==> src/rtl/rename_reg_file_if.sv <==
// Decoder/ROB-side bus of the rename register file: commit, rename,
// flush, two source-register read ports and the ROB forwarding query.
interface rename_reg_file_if #(
  parameter int ROB_WIDTH_BIT = 4
);
  // flush and commit/rename requests
  logic                     clear;
  logic [4:0]               set_reg_id;
  logic [31:0]              set_val;
  logic [ROB_WIDTH_BIT-1:0] set_reg_on_rob_id;
  logic [4:0]               set_dep_reg_id;
  logic [ROB_WIDTH_BIT-1:0] set_dep_rob_id;

  // source read ports
  logic [4:0]               rs1_id;
  logic [4:0]               rs2_id;
  logic                     rs1_ready;
  logic                     rs2_ready;
  logic [31:0]              rs1_val;
  logic [31:0]              rs2_val;
  logic [ROB_WIDTH_BIT-1:0] rs1_rob_id;
  logic [ROB_WIDTH_BIT-1:0] rs2_rob_id;

  // ROB forwarding query
  logic [ROB_WIDTH_BIT-1:0] get_rob_id1;
  logic [ROB_WIDTH_BIT-1:0] get_rob_id2;
  logic                     rob_value1_ready;
  logic                     rob_value2_ready;
  logic [31:0]              rob_value1;
  logic [31:0]              rob_value2;

  // decoder/ROB side
  modport master (
    output clear, set_reg_id, set_val, set_reg_on_rob_id,
           set_dep_reg_id, set_dep_rob_id, rs1_id, rs2_id,
           rob_value1_ready, rob_value2_ready, rob_value1, rob_value2,
    input  rs1_ready, rs2_ready, rs1_val, rs2_val, rs1_rob_id, rs2_rob_id,
           get_rob_id1, get_rob_id2
  );

  // register file side
  modport slave (
    input  clear, set_reg_id, set_val, set_reg_on_rob_id,
           set_dep_reg_id, set_dep_rob_id, rs1_id, rs2_id,
           rob_value1_ready, rob_value2_ready, rob_value1, rob_value2,
    output rs1_ready, rs2_ready, rs1_val, rs2_val, rs1_rob_id, rs2_rob_id,
           get_rob_id1, get_rob_id2
  );
endinterface

==> src/rtl/rename_reg_file.sv <==
// Architectural register file with rename tracking: 32 x 32-bit values,
// a busy bit and producing ROB tag per register. Reads are combinational
// and resolve through commit bypass and ROB forwarding.
module rename_reg_file #(
  parameter int ROB_WIDTH_BIT = 4
) (
  input  logic               clk_in,
  input  logic               rst_in,
  input  logic               rdy_in,
  rename_reg_file_if.slave   bus
);

  typedef logic [ROB_WIDTH_BIT-1:0] tag_t;

  typedef struct packed {
    logic        ready;
    logic [31:0] val;
    tag_t        rob_id;
    tag_t        get_id;
  } port_t;

  logic [31:0] value_q [32];
  logic [31:0] busy_q;
  tag_t        dep_q   [32];

  logic commit_en;
  logic rename_en;
  logic commit_tag_hit;

  assign commit_en      = rdy_in && (bus.set_reg_id != 5'd0);
  assign rename_en      = rdy_in && !bus.clear && (bus.set_dep_reg_id != 5'd0);
  assign commit_tag_hit = (dep_q[bus.set_reg_id] == bus.set_reg_on_rob_id);

  // Register state update: reset, value commit, busy clear, rename.
  always_ff @(posedge clk_in) begin
    if (!rst_in) begin
      value_q <= '{default: '0};
      dep_q   <= '{default: '0};
      busy_q  <= '0;
    end else if (rdy_in) begin
      if (commit_en) begin
        value_q[bus.set_reg_id] <= bus.set_val;
      end
      if (bus.clear) begin
        busy_q <= '0;
      end else begin
        if (commit_en && commit_tag_hit) begin
          busy_q[bus.set_reg_id] <= 1'b0;
        end
        // Placed after the commit clear so a same-register rename wins.
        if (rename_en) begin
          busy_q[bus.set_dep_reg_id] <= 1'b1;
          dep_q[bus.set_dep_reg_id]  <= bus.set_dep_rob_id;
        end
      end
    end
  end

  // Resolve one source read from pre-update state.
  function automatic port_t read_port(
    input logic [4:0]  id,
    input logic        busy,
    input logic [31:0] val,
    input tag_t        dep,
    input logic        commit_hit,
    input logic [31:0] commit_val,
    input logic        rob_ready,
    input logic [31:0] rob_val
  );
    port_t r;
    r = '0;
    if (id == 5'd0) begin
      r.ready = 1'b1;
    end else if (!busy) begin
      r.ready = 1'b1;
      r.val   = val;
    end else begin
      r.get_id = dep;
      if (commit_hit) begin
        r.ready = 1'b1;
        r.val   = commit_val;
      end else if (rob_ready) begin
        r.ready = 1'b1;
        r.val   = rob_val;
      end else begin
        r.rob_id = dep;
      end
    end
    return r;
  endfunction

  logic  hit1;
  logic  hit2;
  port_t p1;
  port_t p2;

  assign hit1 = commit_en && (bus.set_reg_id == bus.rs1_id) &&
                (bus.set_reg_on_rob_id == dep_q[bus.rs1_id]);
  assign hit2 = commit_en && (bus.set_reg_id == bus.rs2_id) &&
                (bus.set_reg_on_rob_id == dep_q[bus.rs2_id]);

  // Source port 1 lookup.
  always_comb begin
    p1 = read_port(bus.rs1_id, busy_q[bus.rs1_id], value_q[bus.rs1_id],
                   dep_q[bus.rs1_id], hit1, bus.set_val,
                   bus.rob_value1_ready, bus.rob_value1);
  end

  // Source port 2 lookup.
  always_comb begin
    p2 = read_port(bus.rs2_id, busy_q[bus.rs2_id], value_q[bus.rs2_id],
                   dep_q[bus.rs2_id], hit2, bus.set_val,
                   bus.rob_value2_ready, bus.rob_value2);
  end

  assign bus.rs1_ready   = p1.ready;
  assign bus.rs1_val     = p1.val;
  assign bus.rs1_rob_id  = p1.rob_id;
  assign bus.get_rob_id1 = p1.get_id;
  assign bus.rs2_ready   = p2.ready;
  assign bus.rs2_val     = p2.val;
  assign bus.rs2_rob_id  = p2.rob_id;
  assign bus.get_rob_id2 = p2.get_id;

endmodule

==> src/flat_wrapper.sv <==
// flat-port wrapper written by rule: the top's interface ports become plain ports
module rename_reg_file_flat 
#(
  parameter int ROB_WIDTH_BIT = 4
)
  (clk_in, rst_in, rdy_in, bus_clear, bus_set_reg_id, bus_set_val, bus_set_reg_on_rob_id, bus_set_dep_reg_id, bus_set_dep_rob_id, bus_rs1_id, bus_rs2_id, bus_rob_value1_ready, bus_rob_value2_ready, bus_rob_value1, bus_rob_value2, bus_rs1_ready, bus_rs2_ready, bus_rs1_val, bus_rs2_val, bus_rs1_rob_id, bus_rs2_rob_id, bus_get_rob_id1, bus_get_rob_id2);
  rename_reg_file_if #(.ROB_WIDTH_BIT(ROB_WIDTH_BIT)) bus_i ();
  input  logic clk_in;
  input  logic rst_in;
  input  logic rdy_in;
  input wire logic [$bits(bus_i.clear)-1:0] bus_clear;
  input wire logic [$bits(bus_i.set_reg_id)-1:0] bus_set_reg_id;
  input wire logic [$bits(bus_i.set_val)-1:0] bus_set_val;
  input wire logic [$bits(bus_i.set_reg_on_rob_id)-1:0] bus_set_reg_on_rob_id;
  input wire logic [$bits(bus_i.set_dep_reg_id)-1:0] bus_set_dep_reg_id;
  input wire logic [$bits(bus_i.set_dep_rob_id)-1:0] bus_set_dep_rob_id;
  input wire logic [$bits(bus_i.rs1_id)-1:0] bus_rs1_id;
  input wire logic [$bits(bus_i.rs2_id)-1:0] bus_rs2_id;
  input wire logic [$bits(bus_i.rob_value1_ready)-1:0] bus_rob_value1_ready;
  input wire logic [$bits(bus_i.rob_value2_ready)-1:0] bus_rob_value2_ready;
  input wire logic [$bits(bus_i.rob_value1)-1:0] bus_rob_value1;
  input wire logic [$bits(bus_i.rob_value2)-1:0] bus_rob_value2;
  output wire logic [$bits(bus_i.rs1_ready)-1:0] bus_rs1_ready;
  output wire logic [$bits(bus_i.rs2_ready)-1:0] bus_rs2_ready;
  output wire logic [$bits(bus_i.rs1_val)-1:0] bus_rs1_val;
  output wire logic [$bits(bus_i.rs2_val)-1:0] bus_rs2_val;
  output wire logic [$bits(bus_i.rs1_rob_id)-1:0] bus_rs1_rob_id;
  output wire logic [$bits(bus_i.rs2_rob_id)-1:0] bus_rs2_rob_id;
  output wire logic [$bits(bus_i.get_rob_id1)-1:0] bus_get_rob_id1;
  output wire logic [$bits(bus_i.get_rob_id2)-1:0] bus_get_rob_id2;
  assign bus_i.clear = bus_clear;
  assign bus_i.set_reg_id = bus_set_reg_id;
  assign bus_i.set_val = bus_set_val;
  assign bus_i.set_reg_on_rob_id = bus_set_reg_on_rob_id;
  assign bus_i.set_dep_reg_id = bus_set_dep_reg_id;
  assign bus_i.set_dep_rob_id = bus_set_dep_rob_id;
  assign bus_i.rs1_id = bus_rs1_id;
  assign bus_i.rs2_id = bus_rs2_id;
  assign bus_i.rob_value1_ready = bus_rob_value1_ready;
  assign bus_i.rob_value2_ready = bus_rob_value2_ready;
  assign bus_i.rob_value1 = bus_rob_value1;
  assign bus_i.rob_value2 = bus_rob_value2;
  assign bus_rs1_ready = bus_i.rs1_ready;
  assign bus_rs2_ready = bus_i.rs2_ready;
  assign bus_rs1_val = bus_i.rs1_val;
  assign bus_rs2_val = bus_i.rs2_val;
  assign bus_rs1_rob_id = bus_i.rs1_rob_id;
  assign bus_rs2_rob_id = bus_i.rs2_rob_id;
  assign bus_get_rob_id1 = bus_i.get_rob_id1;
  assign bus_get_rob_id2 = bus_i.get_rob_id2;
  rename_reg_file #(.ROB_WIDTH_BIT(ROB_WIDTH_BIT)) u_core (.clk_in(clk_in), .rst_in(rst_in), .rdy_in(rdy_in), .bus(bus_i));
endmodule
==> config.mk <==
export PLATFORM = ihp-sg13g2
export DESIGN_NAME = rename_reg_file_flat
export DESIGN_NICKNAME = d
export VERILOG_FILES = /design/src/rtl/rename_reg_file_if.sv /design/src/rtl/rename_reg_file.sv /design/src/flat_wrapper.sv
export SDC_FILE = /design/constraint.sdc
export NUM_CORES = 2
export LEC_CHECK = 0
export ABC_AREA = 1
export BUFFER_PORTS_ARGS = -buffer_cell sg13g2_buf_2
export CAP_MARGIN = 20
export CORE_AREA = 22 22 539 542
export CTS_CLUSTER_DIAMETER = 200
export DETAILED_ROUTE_END_ITERATION = 6
export DIE_AREA = 0 0 561 564
export GPL_TIMING_DRIVEN = 1
export PLACE_DENSITY = 0.66
export SLEW_MARGIN = 40
export SYNTH_ARGS = -nofsm -noshare
export SYNTH_HDL_FRONTEND = slang
export SYNTH_SLANG_ARGS = --single-unit
==> constraint.sdc <==
create_clock -name clk_in -period 1.8 [get_ports clk_in]
set_clock_uncertainty 0.05 [all_clocks]
set_input_delay 0.09 -clock clk_in [delete_from_list [all_inputs] [get_ports clk_in]]
set_output_delay 0.09 -clock clk_in [all_outputs]
set_load 0.03 [all_outputs]
# Word level (Yosys, flattened, before mapping)
# Index checks and enable logic that the tools add are counted.
[classes] n_lt_le_gt_ge=12 n_eq_ne=5 mux=51 n_bitwise=8 n_reduce_logical=19
[ops] op="$bwmux 1024" count=1
[ops] op="$mux 32" count=11
[ops] op="$bmux 32 s5" count=2
[ops] op="$mux 33" count=6
[ops] op="$demux 32 s5" count=1
[ops] op="$bwmux 128" count=1
[ops] op="$mux 40" count=2
[ops] op="$bmux 4 s5" count=3
[ops] op="$mux 4" count=11
[ops] op="$and 32x32->32" count=1
[ops] op="$not 32->32" count=1
[ops] op="$or 32x32->32" count=1
[ops] op="$ge 6x6->1 const B" count=4
[ops] op="$lt 5x6->1 const B" count=4
[ops] op="$not 5->6" count=4
[ops] op="$demux 4 s5" count=1
[ops] op="$mux 8" count=2
[ops] op="$eq 4x4->1" count=3
[ops] op="$logic_and 1x1->1" count=12
[ops] op="$lt 6x1->1 const B" count=2
[ops] op="$bmux 1 s5" count=2
[ops] op="$demux 1 s5" count=2
[ops] op="$eq 5x5->1" count=2
[ops] op="$ge 5x1->1 const B" count=2
[ops] op="other kinds (7)" count=14
[word_totals] ff_bits=1184 inputBits=130 output_inout_bits=82 word_cells=160

# Longest topological paths before layout
[logic_depth] depth_word=13 depth_mapped=24 depth_no_buf=19

# Worst setup path after synthesis
# No wires, ideal clock.
[synth_path] path_kind="input -> output" startpoint="in bus_rs1_id[0]" endpoint="out bus_rs1_rob_id[0]" arrival_time_ps=1433 t_required_ps=1660 slack_ps=227 stages=15 n_path_buf=7 path_cell_list="buf_8 > buf_8 > buf_8 > buf_8 > buf_8 > a21oi_1 > o21ai_1 > a21o_1 > nand4_1 > nand2_2 > buf_8 > nor2_2 > nand3b_1 > buf_2 > nor2_1"
[synth_between] elab_chain_cells=9 elab_cells_between_ends=15 cone_classes="eq/ne (2); mux (9); bitwise (1); reduce/logical (3)"
[synth_rtl] element="from (decl)" line="flat_wrapper.sv:17" source="input wire logic [$bits(bus_i.rs1_id)-1:0] bus_rs1_id;"
[synth_rtl] element="$not 5->6 (implied by the code)" line="rename_reg_file.sv:98, rename_reg_file.sv:105"
[synth_rtl] element="$bmux 4 s5" line="rename_reg_file.sv:98, rename_reg_file.sv:105"
[synth_rtl] element="$mux 4 (implied by the code) (2 in a row)" line="rename_reg_file.sv:98, rename_reg_file.sv:105"
[synth_rtl] element="$eq 4x4->1" line="rename_reg_file.sv:98" source="(bus.set_reg_on_rob_id == dep_q[bus.rs1_id]);"
[synth_rtl] element="$logic_and 1x1->1" line="rename_reg_file.sv:97" source="assign hit1 = commit_en && (bus.set_reg_id == bus.rs1_id) &&"
[synth_rtl] element="$mux 4" line="rename_reg_file.sv:79" source="if (commit_hit) begin"
[synth_rtl] element="$mux 8" line="rename_reg_file.sv:74" source="end else if (!busy) begin"
[synth_rtl] element="$mux 40 (*)" line="rename_reg_file.sv:72" source="if (id == 5'd0) begin"
[synth_rtl] element="to (decl)" line="flat_wrapper.sv:27" source="output wire logic [$bits(bus_i.rs1_rob_id)-1:0] bus_rs1_rob_id;"
# Every way passes the cells marked *; elsewhere a longest branch is shown, timed or not. The select of a mux whose other input is x is not followed.

# Worst setup path in the final report
[layout_path] startpoint="in bus_rs2_id[1]" endpoint="out bus_rs2_val[2]"
[layout_between] elab_chain_cells=9 elab_cells_between_ends=17 cone_classes="eq/ne (2); mux (11); bitwise (1); reduce/logical (3)"
[layout_rtl] element="from (decl)" line="flat_wrapper.sv:18" source="input wire logic [$bits(bus_i.rs2_id)-1:0] bus_rs2_id;"
[layout_rtl] element="$not 5->6 (implied by the code)" line="rename_reg_file.sv:100, rename_reg_file.sv:111"
[layout_rtl] element="$bmux 4 s5" line="rename_reg_file.sv:100" source="(bus.set_reg_on_rob_id == dep_q[bus.rs2_id]);"
[layout_rtl] element="$mux 4 (implied by the code) (2 in a row)" line="rename_reg_file.sv:100"
[layout_rtl] element="$eq 4x4->1" line="rename_reg_file.sv:100"
[layout_rtl] element="$logic_and 1x1->1" line="rename_reg_file.sv:99" source="assign hit2 = commit_en && (bus.set_reg_id == bus.rs2_id) &&"
[layout_rtl] element="$mux 33" line="rename_reg_file.sv:79"
[layout_rtl] element="$mux 33" line="rename_reg_file.sv:74"
[layout_rtl] element="$mux 40 (*)" line="rename_reg_file.sv:72"
[layout_rtl] element="to (decl)" line="flat_wrapper.sv:26" source="output wire logic [$bits(bus_i.rs2_val)-1:0] bus_rs2_val;"
# Marks and branches as above.

==> impl_metrics.yaml <==
run_status:
  outcome: "finished with violations"
  violations_in_the_final_reports: "fanout limit, setup timing"
timing:
  number_of_hold_violations_in_the_final_report: 0
  setup_slack_ns: -0.715
  worst_slew_pin_slew_ns: 0.598
  timing.setup.tns_ns: -45.35
  clock.fmax_mhz: 398
  finalMaxSlewViolations: 0
  slew_headroom_pct: 76.1
  finalSetupViolCount: 82
  final.period_utilization_pct: 140
  period_minus_slack_ns: 2.51
  rsz0062_at_grt: "true"
  drv_fanout: 2
final_layout:
  fraction_of_final_layout_cells_with_drive_strength_greater_than_1_pct: 14.4
  finish.cell_count_without_fillers: 12318
  num-nets-final: 12428
  postLayoutCellArea_sq_um: 169000
  areaGrowthSynthToFinish_pct: 26.9
synthesis:
  yosys.cell_types.count: 35
  synth.ff_latch_count: 1148
  synth-warning-count: 1
  average_cell_area_after_synthesis_sq_um: 13.8
  sequential_cell_area_fraction_in_the_yosys_report_pct: 42.3
  synth_area_sq_um: 133000
  synthesis.instances: 9614
hold_path:
  worstHoldStart: "bus_set_dep_reg_id[1]"
  worstHoldPathType: "primary input to flop"
floorplanning:
  row_count: 137
  die_area_sq_um: 316000
  floorplan_core_area_sq_um: 267000
  tapCellCount: 0
  starting_density_of_the_core_pct: 49.8
  boundaryPins: 212
  die_width_microns: 561
  floorplan.die.height_microns: 564
grt:
  number_of_global_route_vias_before_repair: 76518
  grt_first_pass_wirelength_mm: 631
  antenna_found_initial: 2
  grt_max_degree: 17
  grt.total_usage_pct: 17.6
  globalRouteOverflowTotal: 0
detailed_routing:
  post-route-drc-count: 0
  wl_metal2_mm: 193
  route.metal3.wl_mm: 201
  drt_first_pass_iters: 5
  vias_per_cell: 6.79
  drt.antenna.violating_nets: 0
  drt_first_iter_violations: 7979
  dr_wl_metal4_mm: 49.5
  routed_wirelength_mm: 447
  wire_per_inst_microns: 36.3
  vias: 83650
power:
  pwr-share-clk_pct: 37.6
  switching_power_mw: 13.7
  total_power_mw: 68.2
  power.ir.vdd_worst_mv: 16.6
  combPwrFrac_pct: 10.9
  sw_ratio_pct: 20.1
  pwr-share-seq_pct: 51.4
  power-per-cell-area_nw_per_um2: 404
  internal_power_mw: 54.5
  power.leakage_nw: 7320
place:
  gp_congestion: 0.569
  io_buffer_count: 211
  post_dp_hpwl_mm: 352
  pre_cts_ws_ns: -0.820
  placed_cells: 12025
  placement.cell_area_sq_um: 157000
clock_tree:
  clk_latency_ns: 0.44
  htree_levels: 5
  clockBufferDepth: 4
  cts_made_buffers: 193
  tritoncts_clock_tree: "done"
  cts.root.buffer_cell: "buf_16"
  clk_sink_count: 1148
  path_clk_slew_ns: 0.03
critical_path:
  element_type_at_the_critical_path_end: "output pin"
  critPathLaunchType: "primary input"
  cp_data_required_time_ns: 1.66
  crit-reg2reg-launch: "u_core.dep_q[116]"
  worst_ep_arrival_time_ns: 2.37
  critical_path.startpoint: "bus_rs2_id[1]"
  cp_max_fo: 8
  reg2reg_setup_slack_ns: 0.10
  worst_setup_path_type: "primary input to output pin"
run:
  cap_viol_max_count: 0
==> sequential cells by signal (all words and copies together) (netlist names) <==
name            flops
u_core.value_q    992
u_core.busy_q      32
u_core.dep_q      124
==> worst paths after layout <==
kind,to,cells past startpoint
setup / recovery,bus_rs2_val[2],16
hold / removal,u_core.dep_q[11],5
setup reg to reg,u_core.busy_q[26],17
hold reg to reg,u_core.value_q[838],2
==> worst max-delay path: stages <==
cell     delay, ns
buf_2         0.08
buf_16        0.08
inv_4         0.07
buf_1         0.29
buf_1         0.30
buf_1         0.19
buf_1         0.21
a21oi_1       0.08
o21ai_1       0.06
nand2_1       0.07
a22oi_1       0.09
a21oi_1       0.09
nor3_1        0.31
buf_4         0.21
a21oi_2       0.04
buf_8         0.10
==> cell usage after synthesis <==
cell,number,area [sq um]
a221oi_1,9,131
buf_16,22,998
nor2_1,132,958
xor2_1,5,72.6
or3_1,2,25.4
tiehi,1,7.26
buf_2,382,3470
inv_1,846,4600
and3_1,2,25.4
buf_8,106,2500
dfrbpq_1,1148,56200
nor4_1,5,54.4
nor3_1,34,308
nand3_1,457,4150
and2_1,24,218
inv_4,13,142
a21o_1,138,1750
xnor2_1,13,189
nor3_2,10,163
a21oi_2,81,1180
a22oi_1,276,2990
nand3b_1,11,140
nand2_2,143,1560
inv_8,7,127
mux2_1,2,36.3
buf_1,468,3400
nand2b_1,72,653
inv_2,7,50.8
nor2_2,83,904
a21oi_1,2188,19800
o21ai_1,2025,18400
buf_4,140,2030
nor2b_1,14,127
nand2_1,676,4910
nand4_1,72,784
==> what timing repair did <==
item,4_1_cts,5_1_grt
endpoints found under the hold margin,333,0
resized for setup,217,95
hold buffers,45,0
cloned,0,0
pin swaps,37,52
setup endpoints to repair,82,104
setup buffers,26,11
==> metal layers <==
layer | part of all wire, % | global-route usage (%)
Metal2 | 43 | 40.0
Metal3 | 45 | 28.8
Metal4 | 11 | 2.38
Metal5 | 0.68 | 0.223
==> stage by stage <==
stage | hold WS, ns | utilization [%]
floorplan | 0.111 | -
global placement | 0.181 | 58.5
detailed placement | 0.208 | 58.5
CTS | 0.00270 | 63.0
global route | 0.0194 | 63.2
finish | 0.115 | 63.2
==> cell usage in the layout, fill, tap and decap left out, types with 5 or more instances in the layout <==
| master | instances |
|---|---|
| a21oi_1 | 2147 |
| o21ai_1 | 2025 |
| buf_1 | 1313 |
| tiehi | 1148 |
| dfrbpq_1 | 1131 |
| inv_1 | 822 |
| nand2_1 | 665 |
| buf_2 | 460 |
| nand3_1 | 457 |
| buf_8 | 388 |
| buf_16 | 295 |
| a22oi_1 | 276 |
| buf_4 | 168 |
| nand2_2 | 154 |
| a21o_1 | 138 |
| a21oi_2 | 122 |
| nor2_1 | 114 |
| nor2_2 | 101 |
| nand4_1 | 72 |
| nand2b_1 | 72 |
| dlygate4sd3_1 | 45 |
| nor3_1 | 32 |
| inv_2 | 24 |
| and2_1 | 24 |
| inv_4 | 20 |
| dfrbpq_2 | 17 |
| xnor2_1 | 13 |
| nor2b_1 | 13 |
| nor3_2 | 12 |
| nand3b_1 | 11 |
| a221oi_1 | 9 |
| inv_8 | 8 |
| antennanp | 5 |
| xor2_1 | 5 |
| nor4_1 | 5 |
==> cell families after synthesis <==
| kind of cell | after synthesis | share of synthesized area [%] |
|---|---|---|
| simple gates | 1737 | 11.2 |
| mux | 2 | 0.0273 |
| xor+xnor | 18 | 0.196 |
| buf+inv | 1991 | 13.0 |
| flops | 1148 | 42.3 |
| other cells | 1 | 0.00545 |
| compound gates | 4717 | 33.3 |
==> area by class of cell <==
cell class | count | area (sq um)
Antenna cell | 5 | 27.2
Fill cell | 13924 | 98500
Multi-Input combinational cell | 6474 | 59900
Timing Repair Buffer | 2460 | 29900
Inverter | 873 | 5000
Clock inverter | 1 | 10.9
Tie cell | 1148 | 8330
Clock buffer | 209 | 9480
Sequential cell | 1148 | 56300
==> power groups by stage <==
stage / logic (mW) / registers, mW / clock network (mW)
6_report: 7.45 / 35.1 / 25.7
5_1_grt: 7.91 / 35.1 / 26.3
4_1_cts: 7.12 / 35.1 / 25.4
3_5_place_dp: 6.66 / 35.4 / 0
3_3_place_gp: 6.57 / 35.3 / 0
2_1_floorplan: 3.86 / 35.3 / 0
Note: power is estimated with default switching activity, not from simulation.
